[src/rtl/wb_commit_pkg.sv]
// Shared types and helpers for the write-back commit stage.
package wb_commit_pkg;

    localparam int XLEN  = 64;
    localparam int PID_W = 2;

    typedef logic [PID_W-1:0] pid_t;

    // One held write-back result.
    typedef struct packed {
        logic            we;
        logic [4:0]      addr;
        logic [XLEN-1:0] data;
        pid_t            pid;
    } wb_entry_t;

    // Program-order successor; wraps modulo 2^PID_W.
    function automatic pid_t pid_next(input pid_t pid);
        return pid + pid_t'(1);
    endfunction

endpackage

[src/rtl/wb_commit_slot.sv]
// One-entry holding slot for a single way: captures a result when free
// (or when its current occupant commits this cycle) and empties on commit,
// flush or reset.
module wb_commit_slot
    import wb_commit_pkg::*;
(
    input  logic      clk,
    input  logic      reset,
    input  logic      flush,
    input  logic      in_valid,
    input  wb_entry_t in_entry,
    input  logic      commit,
    output logic      ready,
    output logic      slot_v,
    output wb_entry_t slot
);

    logic capture;

    // A slot committing this cycle is free again at the edge.
    assign ready   = ~slot_v | commit;
    assign capture = in_valid & ready;

    // Occupancy: reset beats flush, flush drops the input, capture beats clear.
    // NOTE: sequential state uses non-blocking '<=' so every flop samples pre-edge values.
    always_ff @(posedge clk) begin
        if (reset) begin
            slot_v <= 1'b0;
        end else if (flush) begin
            slot_v <= 1'b0;
        end else if (capture) begin
            slot_v <= 1'b1;
        end else if (commit) begin
            slot_v <= 1'b0;
        end
    end

    // Payload register, loaded on every accepted capture.
    // NOTE: payload is deliberately not reset; slot_v alone says whether it means anything.
    always_ff @(posedge clk) begin
        if (!reset && !flush && capture) begin
            slot <= in_entry;
        end
    end

endmodule

[src/rtl/wb_commit_unit.sv]
// Write-back commit stage: retires way0/way1 results in pID program order,
// up to two per cycle, onto the two register-file write ports.
module wb_commit_unit
    import wb_commit_pkg::*;
(
    input  logic             clk,
    input  logic             reset,

    input  logic             way0_valid_i,
    output logic             way0_ready_o,
    input  logic             way0_rdWriteEnable_i,
    input  logic [4:0]       way0_rdAddr_i,
    input  logic [XLEN-1:0]  way0_rdData_i,
    input  logic [PID_W-1:0] way0_pID_i,

    input  logic             way1_valid_i,
    output logic             way1_ready_o,
    input  logic             way1_rdWriteEnable_i,
    input  logic [4:0]       way1_rdAddr_i,
    input  logic [XLEN-1:0]  way1_rdData_i,
    input  logic [PID_W-1:0] way1_pID_i,

    input  logic             flush_i,
    input  logic [PID_W-1:0] flushPID_i,

    output logic             rfWe0_o,
    output logic             rfWe1_o,
    output logic [4:0]       rfAddr0_o,
    output logic [4:0]       rfAddr1_o,
    output logic [XLEN-1:0]  rfData0_o,
    output logic [XLEN-1:0]  rfData1_o,
    output logic [1:0]       retireCnt_o,
    output logic             pidErr_o
);

    wb_entry_t in0, in1;
    wb_entry_t s0, s1;
    logic      s0_v, s1_v;
    logic      commit0, commit1;
    pid_t      exp_pid;

    logic       first0, first1, second0, second1;
    logic       p0_v, p1_v;
    wb_entry_t  p0, p1;
    logic       we0_n, we1_n;
    logic [1:0] cnt_n;
    logic       dup_pid;

    assign in0 = '{way0_rdWriteEnable_i, way0_rdAddr_i, way0_rdData_i, way0_pID_i};
    assign in1 = '{way1_rdWriteEnable_i, way1_rdAddr_i, way1_rdData_i, way1_pID_i};

    wb_commit_slot u_slot0 (
        .clk      (clk),
        .reset    (reset),
        .flush    (flush_i),
        .in_valid (way0_valid_i),
        .in_entry (in0),
        .commit   (commit0),
        .ready    (way0_ready_o),
        .slot_v   (s0_v),
        .slot     (s0)
    );

    wb_commit_slot u_slot1 (
        .clk      (clk),
        .reset    (reset),
        .flush    (flush_i),
        .in_valid (way1_valid_i),
        .in_entry (in1),
        .commit   (commit1),
        .ready    (way1_ready_o),
        .slot_v   (s1_v),
        .slot     (s1)
    );

    // Ordering decision and write-port mapping, from held slots only.
    // NOTE: combinational blocks use blocking '=' and assign every output a default first, so no latch is inferred.
    always_comb begin
        first0  = 1'b0;
        first1  = 1'b0;
        second0 = 1'b0;
        second1 = 1'b0;
        p0      = '0;
        p1      = '0;
        p0_v    = 1'b0;
        p1_v    = 1'b0;
        we0_n   = 1'b0;
        we1_n   = 1'b0;
        cnt_n   = 2'd0;

        // Way0 wins a duplicate pID; way1 then cannot match expPID+1.
        first0 = s0_v && (s0.pid == exp_pid);
        first1 = s1_v && (s1.pid == exp_pid) && !first0;
        second1 = first0 && s1_v && (s1.pid == pid_next(exp_pid));
        second0 = first1 && s0_v && (s0.pid == pid_next(exp_pid));

        p0_v = first0 | first1;
        p1_v = second0 | second1;
        if (first0) begin
            p0 = s0;
        end else if (first1) begin
            p0 = s1;
        end
        if (second1) begin
            p1 = s1;
        end else if (second0) begin
            p1 = s0;
        end

        we0_n = p0_v && p0.we && (p0.addr != 5'd0);
        we1_n = p1_v && p1.we && (p1.addr != 5'd0);
        // The younger result on port1 wins a same-register collision.
        if (we0_n && we1_n && (p0.addr == p1.addr)) begin
            we0_n = 1'b0;
        end

        cnt_n = {1'b0, p0_v} + {1'b0, p1_v};
    end

    assign commit0 = first0 | second0;
    assign commit1 = first1 | second1;
    assign dup_pid = s0_v && s1_v && (s0.pid == s1.pid);

    // Registered write ports and retire count; flush emits nothing.
    always_ff @(posedge clk) begin
        if (reset || flush_i) begin
            rfWe0_o     <= 1'b0;
            rfWe1_o     <= 1'b0;
            rfAddr0_o   <= '0;
            rfAddr1_o   <= '0;
            rfData0_o   <= '0;
            rfData1_o   <= '0;
            retireCnt_o <= 2'd0;
        end else begin
            rfWe0_o     <= we0_n;
            rfWe1_o     <= we1_n;
            rfAddr0_o   <= p0.addr;
            rfAddr1_o   <= p1.addr;
            rfData0_o   <= p0.data;
            rfData1_o   <= p1.data;
            retireCnt_o <= cnt_n;
        end
    end

    // Expected-pID counter: re-synced by flush, otherwise advanced by retires.
    always_ff @(posedge clk) begin
        if (reset) begin
            exp_pid <= '0;
        end else if (flush_i) begin
            exp_pid <= flushPID_i;
        end else begin
            exp_pid <= exp_pid + pid_t'(cnt_n);
        end
    end

    // Sticky duplicate-pID flag, cleared only by reset.
    always_ff @(posedge clk) begin
        if (reset) begin
            pidErr_o <= 1'b0;
        end else if (dup_pid) begin
            pidErr_o <= 1'b1;
        end
    end

endmodule

[config.mk]
export PLATFORM = asap7
export DESIGN_NAME = wb_commit_unit
export DESIGN_NICKNAME = d
export VERILOG_FILES = /design/src/rtl/wb_commit_pkg.sv /design/src/rtl/wb_commit_slot.sv /design/src/rtl/wb_commit_unit.sv
export SDC_FILE = /design/constraint.sdc
export NUM_CORES = 1
export LEC_CHECK = 0
export BUFFER_PORTS_ARGS = -buffer_cell BUFx2_ASAP7_75t_R
export CAP_MARGIN = 15
export CORE_MARGIN = 1.2
export CORE_UTILIZATION = 50
export CORNER = TC
export CTS_CLUSTER_DIAMETER = 25
export CTS_CLUSTER_SIZE = 12
export DETAILED_ROUTE_END_ITERATION = 7
export GPL_TIMING_DRIVEN = 0
export PLACE_DENSITY_LB_ADDON = 0.05
export SLEW_MARGIN = 20
export SYNTH_ARGS = -nofsm -noshare
export SYNTH_HDL_FRONTEND = slang
export SYNTH_SLANG_ARGS = --single-unit
[constraint.sdc]
# times in ps, capacitances in fF
create_clock -name clk -period 950 [get_ports clk]
set_input_delay 190 -clock clk [delete_from_list [all_inputs] [get_ports clk]]
set_output_delay 190 -clock clk [all_outputs]
set_load 2 [all_outputs]
==> flow_metrics.env, run 1 <==
export IMPL_io_buffers=295
export IMPL_cts_buffers=28
export IMPL_h_tree_depth=1
export IMPL_core_um2=319.5
export IMPL_avgSynthCellArea_um2=0.1418
export IMPL_postLayoutCoreUtil_pct=60.21
export IMPL_r2r_end="u_slot0.slot[19]$_DFFE_PP_"
export IMPL_vias=10820
export IMPL_finalHoldViolations=0
export IMPL_setup_violations=0
export IMPL_hold_path_startpoint="pidErr_o$_SDFFE_PP0P_"
export IMPL_synth_distinct_cells=28
export IMPL_final_cells=1598
export IMPL_cp_start_kind="flip-flop"
export IMPL_drtPass1Iterations=4
export IMPL_yosys_area_share_simple_pct=17.27
export IMPL_fin_crit_sh_pct=60.50
export IMPL_dp_cells=1568
export IMPL_synthAdderAreaFrac_pct=0
export IMPL_track_usage_pct=10.34
export IMPL_die_x_um=20.39
export IMPL_synth_comb_area_leader="compound AO/OA/AOI/OAI gates"
export IMPL_p_leak_uw=0.1761
export IMPL_outcome="finished, final reports clean"
export IMPL_gr_usage_m3_pct=18.98
export IMPL_setup_tns_ps=0
export IMPL_drt_total_wl_um=3655
export IMPL_critPathBufInv=3
export IMPL_arrival_ps=385
export IMPL_regArea_um2=84.86
export IMPL_final_common_cell="BUFx2"
export IMPL_holdCritPathClass="flip-flop to flip-flop"
export IMPL_dieArea_um2=415.7
export IMPL_synth_cells=1141
export IMPL_worstPathMaxFanout=10
export IMPL_slew_violations=0
export IMPL_grt_pass1_vias=10130
export IMPL_drc=0
export IMPL_hold_buffers=0
export IMPL_rsz0062_at_grt="false"
export IMPL_drv_cap=0
export IMPL_gp_congestion=0.5524
export IMPL_die_h_um=20.39
export IMPL_holdPathEnd="pidErr_o$_SDFFE_PP0P_"
export IMPL_ioPinCount=296
export IMPL_crit_path_max_incr_delay_ps=75
export IMPL_worstSetupPathType="flip-flop to output pin"
export IMPL_path_delay_family="simple AND/OR/NAND/NOR gates"
export IMPL_cts_tree="built"
export IMPL_area_delta_synth_final_pct=18.89
export IMPL_gr_usage_m2_pct=24.16
export IMPL_cts_max_path_buffers=3
export IMPL_synth_compound_area_share_pct=21.17
export IMPL_synthesis_area_um2=161.8
export IMPL_crit_slowest_cell="DFFHQNx1"
export IMPL_ant_nets=0
export IMPL_worstSetupEndpointType="output pin"
export IMPL_ys_seq_elements=291
export IMPL_first_iter_violations=229
export IMPL_hold_path_depth=1
export IMPL_nFillCells=1781
export IMPL_layout_nets=1617
export IMPL_r2r_start="u_slot1.slot[0]$_DFFE_PP_"
export IMPL_ff2ff_path_depth=8
export IMPL_ff2ff_setup_slack_ps=559
export IMPL_relSlewSlack_pct=67.23
export IMPL_layout_min_cycle_time_ps=574.7
export IMPL_layout_common_cells="BUFx2, DFFHQNx1, NOR2x1"
export IMPL_synth_xor_area_share_pct=1.388
export IMPL_required_ps=760
export IMPL_post_cts_setup_buffers=0
export IMPL_grt_max_degree=14
export IMPL_rows=66
export IMPL_fmax_mhz=1740
export IMPL_worst_slew_pin_slew_ps=104.9
export IMPL_root_buffer="BUFx4"
export IMPL_ys_seq_area_share_pct=52.45
export IMPL_powerDensity_nw_per_um2=4116
export IMPL_postSynthNetCount=1292
export IMPL_crit_chain="XOR2x2 > OR3x1 > BUFx3 > NAND2x2 > AND3x2 > INVx1 > BUFx2"
export IMPL_drt_wirelength_per_cell_um=2.287
export IMPL_skew_ps=8.261
export IMPL_clock_sinks=291
export IMPL_start_util_pct=50.64
export IMPL_diodes=0
export IMPL_grt_util_m4_pct=3.463
export IMPL_grt_pass1_wl_um=5427
export IMPL_grt_busiest_layer="M2"
export IMPL_ir_drop_uv=1005
export IMPL_overflow=0
export IMPL_hpwlAfterDp_um=2649
export IMPL_avgViaCountPerCell=6.768
export IMPL_clkTransAtPathRegs_ps=18
export IMPL_cts_resized=0
export IMPL_ys_warn_count=1
export IMPL_multi_input_area_um2=64.44
export IMPL_clk_latency_ps=101
export IMPL_drive_above_1_share_pct=38.47
==> worst reg2reg max path, delay by kind of cell, from the launching register on <==
family,cells,stage delay (ps)
and+or+nand+nor,3,108
buffers and inverters,2,92
DFF,1,73
AOI/OAI and AO/OA,2,56
xor gates and xnor gates,1,45
==> kinds of logic after synthesis <==
logic type                after synthesis
AOI/OAI and AO/OA                     297
xor gates and xnor gates               14
buffers and inverters                 226
DFF                                   291
and+or+nand+nor                       313
==> Yosys cell counts <==
| cell type | instances | share of area [%] |
|---|---|---|
| DFFHQNx1 | 291 | 52 |
| NOR2x1 | 156 | 8.4 |
| INVx1 | 150 | 4.1 |
| AO21x1 | 149 | 8.1 |
| AND2x2 | 131 | 7.1 |
| OAI22x1 | 130 | 12 |
| BUFx2 | 54 | 2.4 |
| BUFx3 | 20 | 1.1 |
| XOR2x2 | 9 | 0.89 |
| OA22x2 | 8 | 0.72 |
| OR3x1 | 6 | 0.32 |
| OA21x2 | 5 | 0.32 |
| XNOR2x2 | 5 | 0.50 |
| OR4x1 | 4 | 0.25 |
| AND5x1 | 3 | 0.22 |
| AOI21x1 | 3 | 0.22 |
| NAND2x1 | 3 | 0.16 |
| NOR3x1 | 3 | 0.30 |
| AND3x1 | 2 | 0.11 |
| AND3x2 | 1 | 0.063 |
| AO32x1 | 1 | 0.072 |
| BUFx4 | 1 | 0.063 |
| BUFx6f | 1 | 0.090 |
| NAND2x2 | 1 | 0.090 |
| NAND3x1 | 1 | 0.099 |
| NOR2x2 | 1 | 0.090 |
| OA211x2 | 1 | 0.072 |
| OR2x2 | 1 | 0.054 |
==> per-layer routing <==
layer / vias up / routed length (µm) / part of all wire [%]
M1: 4314 / - / -
M2: 5586 / 1431 / 39
M3: 692 / 1547 / 42
M4: 223 / 400 / 11
M5: 0 / 275 / 7.5
M6: 0 / 0 / 0
M7: - / 0 / 0
==> stage by stage <==
stage               cell area, µm²  power (µW)  hold slack [ps]  worst slack [ps]
detailed placement           187.1       590.9            53.98             476.1
finish                       192.4       791.7            54.64             375.3
CTS                          192.4       794.3            54.05             375.3
floorplan                    161.8       565.3            50.97             523.8
global placement             187.1       589.9            53.51             479.0
global route                 192.4       813.1            56.95             360.5
==> worst max path at each step <==
stage / slack, ps / startpoint / depth (start not counted) / endpoint
finish: 375 / u_slot0.slot[0]$_DFFE_PP_ / 7 / way1_ready_o
global route: 361 / u_slot0.slot[0]$_DFFE_PP_ / 7 / way1_ready_o
CTS: 375 / u_slot0.slot[0]$_DFFE_PP_ / 7 / way1_ready_o
floorplan: 524 / u_slot0.slot[0]$_DFFE_PP_ / 6 / way1_ready_o
detailed placement: 476 / reset / 7 / u_slot0.slot[57]$_DFFE_PP_
global placement: 479 / reset / 7 / u_slot0.slot[12]$_DFFE_PP_
==> cell type report <==
cell class / instances / share of cell area [%]
Multi-Input combinational cell: 624 / 33.50
Inverter: 150 / 3.411
Clock buffer: 29 / 2.524
Tap cell: 132 / 2.001
Sequential cell: 291 / 44.11
Timing Repair Buffer: 295 / 11.18
Buffer: 76 / 3.085
Clock inverter: 1 / 0.1819
==> state kept, by name (all words and copies together) (netlist names) <==
| signal | flops |
|---|---|
| u_slot0.slot_v | 1 |
| rfWe0_o | 1 |
| rfData1_o | 64 |
| u_slot0.slot | 72 |
| rfAddr0_o | 5 |
| rfWe1_o | 1 |
| exp_pid | 2 |
| u_slot1.slot | 72 |
| rfAddr1_o | 5 |
| pidErr_o | 1 |
| rfData0_o | 64 |
| u_slot1.slot_v | 1 |
| retireCnt_o | 2 |
==> power breakdown <==
group          switching (µW)  internal, µW
Clock                     113          98.9
Combinational            46.1          60.8
Sequential               49.6           423
Power figures use the tool's default switching activity.
==> inputs of run 2 (changes only) <==
--- a/config.mk
+++ b/config.mk
@@ -8,7 +8,7 @@
 export BUFFER_PORTS_ARGS = -buffer_cell BUFx2_ASAP7_75t_R
 export CAP_MARGIN = 15
 export CORE_MARGIN = 1.2
-export CORE_UTILIZATION = 50
+export CORE_UTILIZATION = 49
 export CORNER = TC
 export CTS_CLUSTER_DIAMETER = 25
 export CTS_CLUSTER_SIZE = 12
==> constraint.sdc (replaced) <==
# times in ps, capacitances in fF
create_clock -name clk -period 480 [get_ports clk]
set_input_delay 96 -clock clk [delete_from_list [all_inputs] [get_ports clk]]
set_output_delay 96 -clock clk [all_outputs]
set_load 2 [all_outputs]
==> run 2 against run 1 <==
  * Setup slack worse by 360 ps
  * Critical path depth unchanged
  * Sequential power up 98%
  * Worst hold slack worse by 43 ps
  * Flip-flop and latch count unchanged
  * Core utilization down 0.26 points
  * Non-clock buffer count up 10
  * Largest power group unchanged
==> flow_metrics.env, run 2 (same netlist as run 1, synthesis figures left out) <==
export IMPL_start_util_pct=50.19
export IMPL_holdCritPathClass="input port to flip-flop"
export IMPL_clk_latency_ps=101
export IMPL_worstSetupEndpointType="output pin"
export IMPL_drt_wirelength_per_cell_um=2.292
export IMPL_outcome="finished, final reports clean"
export IMPL_grt_pass1_wl_um=5554
export IMPL_ir_drop_uv=1969
export IMPL_layout_common_cells="BUFx2, DFFHQNx1, NOR2x1"
export IMPL_dp_cells=1568
export IMPL_skew_ps=7.315
export IMPL_dp_slack_ps=93.76
export IMPL_powerDensity_nw_per_um2=8127
export IMPL_grt_busiest_layer="M2"
export IMPL_p_leak_uw=0.1775
export IMPL_root_buffer="BUFx4"
export IMPL_worst_slew_pin_slew_ps=103.6
export IMPL_track_usage_pct=10.24
export IMPL_largestRegisters="u_slot0.slot (72), u_slot1.slot (72)"
export IMPL_arrival_ps=373
export IMPL_setup_slack_ps=11.25
export IMPL_grt_util_m4_pct=3.494
export IMPL_grt_pass1_vias=10140
export IMPL_rows=66
export IMPL_hpwlAfterDp_um=2645
export IMPL_cts_max_path_buffers=3
export IMPL_overflow=0
export IMPL_dieArea_um2=423.2
export IMPL_avgViaCountPerCell=6.708
export IMPL_h_tree_depth=1
export IMPL_relSlewSlack_pct=67.64
export IMPL_clkTransAtPathRegs_ps=17
export IMPL_gr_usage_m2_pct=23.54
export IMPL_drt_total_wl_um=3685
export IMPL_cp_start_kind="flip-flop"
export IMPL_final_cells=1608
export IMPL_ioPinCount=296
export IMPL_final_common_cell="BUFx2"
export IMPL_crit_slowest_cell="DFFHQNx1"
export IMPL_crit_chain="XOR2x2 > OR3x1 > BUFx3 > NAND2x2 > AND3x2 > INVx1 > BUFx2"
export IMPL_diodes=0
export IMPL_hold_buffers=0
export IMPL_drv_cap=0
export IMPL_first_iter_violations=206
export IMPL_worstSetupPathType="flip-flop to output pin"
export IMPL_die_x_um=20.57
export IMPL_gr_usage_m3_pct=19.16
export IMPL_ant_nets=0
export IMPL_area_delta_synth_final_pct=19.44
export IMPL_drc=0
export IMPL_drtPass1Iterations=4
export IMPL_required_ps=384
export IMPL_fin_crit_sh_pct=97.66
export IMPL_fmax_mhz=2133
export IMPL_clock_sinks=291
export IMPL_die_h_um=20.57
export IMPL_finalHoldViolations=0
export IMPL_grt_max_degree=14
export IMPL_ff2ff_setup_slack_ps=85
export IMPL_power_uw=1571
export IMPL_cts_tree="built"
export IMPL_nFillCells=1724
export IMPL_slew_violations=0
export IMPL_core_um2=322.4
export IMPL_cts_buffers=28
export IMPL_crit_path_max_incr_delay_ps=65
export IMPL_drive_above_1_share_pct=38.96
export IMPL_io_buffers=295
export IMPL_layout_min_cycle_time_ps=468.7
export IMPL_layout_nets=1627
export IMPL_setup_violations=0
export IMPL_gp_congestion=0.5508
export IMPL_vias=10790
export IMPL_postLayoutCoreUtil_pct=59.95
export IMPL_worstPathMaxFanout=10
[run 2: cell types whose count changed in the layout (fill, tap and decap cells not counted), sizes merged]
cell,delta
BUF,+10
[run 2: timing repair]
action                     CTS  global route
setup endpoints to repair    1             1
setup buffers                0            10
gates resized for setup      1             0
[run 2: cell type report]
type	instances	area, µm²	area share [%]
Buffer	76	5.934	3.071
Clock buffer	29	4.855	2.512
Clock inverter	1	0.3499	0.1811
Inverter	150	6.561	3.395
Multi-Input combinational cell	624	64.44	33.35
Sequential cell	291	84.87	43.92
Tap cell	132	3.849	1.992
Timing Repair Buffer	305	22.38	11.58
[run 2: worst max-delay path, delay by kind of cell (launching register included)]
kind                   cells  cell delay, ps
AND/OR/NAND/NOR            3              97
buffers and inverters      3              67
flip-flops                 1              65
XOR/XNOR                   1              41
[run 2: path summary, 6_finish.rpt]
kind / startpoint / cells after the start / to
worst max register to register: exp_pid[1]$_SDFF_PP0_ / 9 / u_slot0.slot[57]$_DFFE_PP_
worst min register to register: pidErr_o$_SDFFE_PP0P_ / 1 / pidErr_o$_SDFFE_PP0P_
worst max-delay path: exp_pid[1]$_SDFF_PP0_ / 7 / way1_ready_o
worst min-delay path: reset / 2 / pidErr_o$_SDFFE_PP0P_
[run 2: stage by stage]
stage,hold WS [ps],setup TNS (ps),cell area [µm²]
floorplan,50.97,0,161.8
global placement,53.44,0,187.1
detailed placement,53.86,0,187.1
CTS,8.526,0,192.4
global route,5.746,-0.2064,193.2
finish,11.76,0,193.2
[run 2: routing by layer]
metal,wire [µm],vias up,part of all wire (%)
M7,0,-,0
M6,0,0,0
M5,239,0,6.5
M4,380,210,10
M3,1620,678,44
M2,1444,5566,39
M1,-,4333,-
[run 2: power by group]
| part | leakage (µW) | internal [µW] | switching, µW | total [µW] |
|---|---|---|---|---|
| registers | 0.0653 | 837 | 97.4 | 935 |
| clock network | 0.00674 | 196 | 223 | 419 |
| logic | 0.105 | 124 | 93.0 | 217 |
==> inputs of run 3 (changes only) <==
--- a/config.mk
+++ b/config.mk
@@ -15,6 +15,7 @@
 export DETAILED_ROUTE_END_ITERATION = 7
 export GPL_TIMING_DRIVEN = 0
 export PLACE_DENSITY_LB_ADDON = 0.05
+export REMOVE_ABC_BUFFERS = 1
 export SLEW_MARGIN = 20
 export SYNTH_ARGS = -nofsm -noshare
 export SYNTH_HDL_FRONTEND = slang
==> run 3 against run 2 <==
  * Global-route usage decreased by 0.82 points
  * Wire length decreased by 8.9%
  * Largest power group unchanged
  * Core utilization increased by 1.6 points
  * Critical path type unchanged
  * Critical endpoint is now way0_ready_o
  * Flip-flop and latch count unchanged
  * Worst hold slack improved by 2.0 ps
==> flow_metrics.env, run 3 (same netlist as run 1, synthesis figures left out) <==
export IMPL_ioPinCount=296
export IMPL_placed_cell_area_um2=192.0
export IMPL_power_uw=1579
export IMPL_first_iter_violations=184
export IMPL_hold_buffers=0
export IMPL_h_tree_depth=1
export IMPL_grt_pass1_wl_um=5196
export IMPL_critPathBufInv=4
export IMPL_ant_nets=0
export IMPL_grt_max_degree=25
export IMPL_worstSetupEndpointType="output pin"
export IMPL_fin_crit_sh_pct=96.94
export IMPL_ir_drop_uv=2230
export IMPL_nFillCells=1732
export IMPL_fmax_mhz=2149
export IMPL_crit_slowest_cell="DFFHQNx1"
export IMPL_drt_wirelength_per_cell_um=2.105
export IMPL_die_h_um=20.57
export IMPL_crit_path_max_incr_delay_ps=59
export IMPL_cp_start_kind="flip-flop"
export IMPL_slew_violations=0
export IMPL_powerDensity_nw_per_um2=7952
export IMPL_fin_hold_ws_ps=13.72
export IMPL_io_buffers=295
export IMPL_path_delay_family="buffers and inverters"
export IMPL_clk_latency_ps=101
export IMPL_finalHoldViolations=0
export IMPL_hpwlAfterDp_um=2528
export IMPL_drt_total_wl_um=3356
export IMPL_crit_chain="BUFx3 > XOR2x2 > OR4x1 > AO21x2 > BUFx12f > AND3x2 > INVx1 > BUFx2"
export IMPL_layout_min_cycle_time_ps=465.3
export IMPL_root_buffer="BUFx4"
export IMPL_overflow=0
export IMPL_largestRegisters="u_slot0.slot (72), u_slot1.slot (72)"
export IMPL_drive_above_1_share_pct=38.71
export IMPL_start_util_pct=50.19
export IMPL_layout_common_cells="BUFx2, DFFHQNx1, NOR2x1"
export IMPL_dieArea_um2=423.2
export IMPL_setup_tns_ps=0
export IMPL_die_x_um=20.57
export IMPL_rows=66
export IMPL_worst_slew_pin_slew_ps=106.7
export IMPL_grt_pass1_vias=9970
export IMPL_track_usage_pct=9.419
export IMPL_required_ps=384
export IMPL_cts_tree="built"
export IMPL_clock_sinks=291
export IMPL_p_leak_uw=0.1959
export IMPL_area_delta_synth_final_pct=22.71
export IMPL_drtPass1Iterations=4
export IMPL_vias=10410
export IMPL_avgViaCountPerCell=6.533
export IMPL_holdCritPathClass="input port to flip-flop"
export IMPL_arrival_ps=369
export IMPL_cts_buffers=28
export IMPL_worstSetupPathType="flip-flop to output pin"
export IMPL_relSlewSlack_pct=66.66
export IMPL_gp_congestion=0.5343
export IMPL_core_um2=322.4
export IMPL_cts_max_path_buffers=3
export IMPL_layout_nets=1613
export IMPL_stdcell_area_um2=198.5
export IMPL_drc=0
export IMPL_skew_ps=8.651
export IMPL_clkTransAtPathRegs_ps=17
export IMPL_outcome="finished, final reports clean"
export IMPL_setup_violations=0
export IMPL_worstPathMaxFanout=14
export IMPL_diodes=0
export IMPL_rsz0062_at_grt="false"
export IMPL_final_common_cell="BUFx2"
export IMPL_drv_cap=0
[run 3: cell types whose count changed in the layout (fill, tap and decap cells not counted), moves of 2 or more]
cell and change:
BUFx2 -55, BUFx6f +33, BUFx3 -11, BUFx16f +8
BUFx12f +7, AO21x1 -2, AO21x2 +2, BUFx10 +2
BUFx12 +2
[run 3: final cells by class]
type,count,area [µm²],share of cell area (%)
inverter,150,6.576,3.312
clock buffer,29,4.855,2.445
sequential,291,84.87,42.75
multi-input combinational,624,64.60,32.54
clock inverter,1,0.3499,0.1763
tap,132,3.849,1.939
timing repair buffer,367,33.43,16.84
[run 3: report_power, final]
part	total (µW)	internal, µW	switching (µW)
clock	418	196	223
combinational	227	134	92.8
sequential	933	837	96.0
total	1580	1170	411
[run 3: timing repair]
item,4_1_cts,5_1_grt
pin swaps,5,2
setup buffers,17,1
resized for setup,8,1
cloned,1,0
endpoints found under the setup margin,84,14
[run 3: through the flow]
stage | util (%) | setup WS, ps | instances
after floorplan | - | -774.8 | 1065
after global placement | 56.21 | -1076 | 1492
after detailed placement | 59.56 | -156.5 | 1549
after CTS | 61.68 | 2.277 | 1595
after global routing | 61.59 | 0.6260 | 1594
final | 61.59 | 14.67 | 1594
[run 3: path summary, 6_finish.rpt]
| kind | slack, ps | startpoint | cells past startpoint | end |
|---|---|---|---|---|
| min reg2reg | 55 | pidErr_o$_SDFFE_PP0P_ | 1 | pidErr_o$_SDFFE_PP0P_ |
| max | 15 | exp_pid[0]$_SDFF_PP0_ | 8 | way0_ready_o |
| max reg2reg | 20 | exp_pid[0]$_SDFF_PP0_ | 13 | u_slot0.slot[16]$_DFFE_PP_ |
| min | 14 | reset | 2 | pidErr_o$_SDFFE_PP0P_ |
[run 3: worst register-to-register path: stages (launching register included)]
cell and delay (ps):
DFFHQNx1 59, BUFx3 28, XOR2x2 32, OR4x1 39, AO21x2 32, BUFx12f 22
AND3x2 29, NOR2x1 52, BUFx6f 43, BUFx6f 27, BUFx6f 27, BUFx6f 26
NOR2x1 13, AO21x1 24
[run 3: routing by layer]
layer  GRT usage, %  vias to the layer above  routed length [µm]
M6                0                        0                   0
M2            20.09                     5357                1266
M5            3.925                        2                 237
M1                -                     4305                   -
M7                0                        -                   0
M4            3.621                      209                 337
M3            18.50                      541                1514
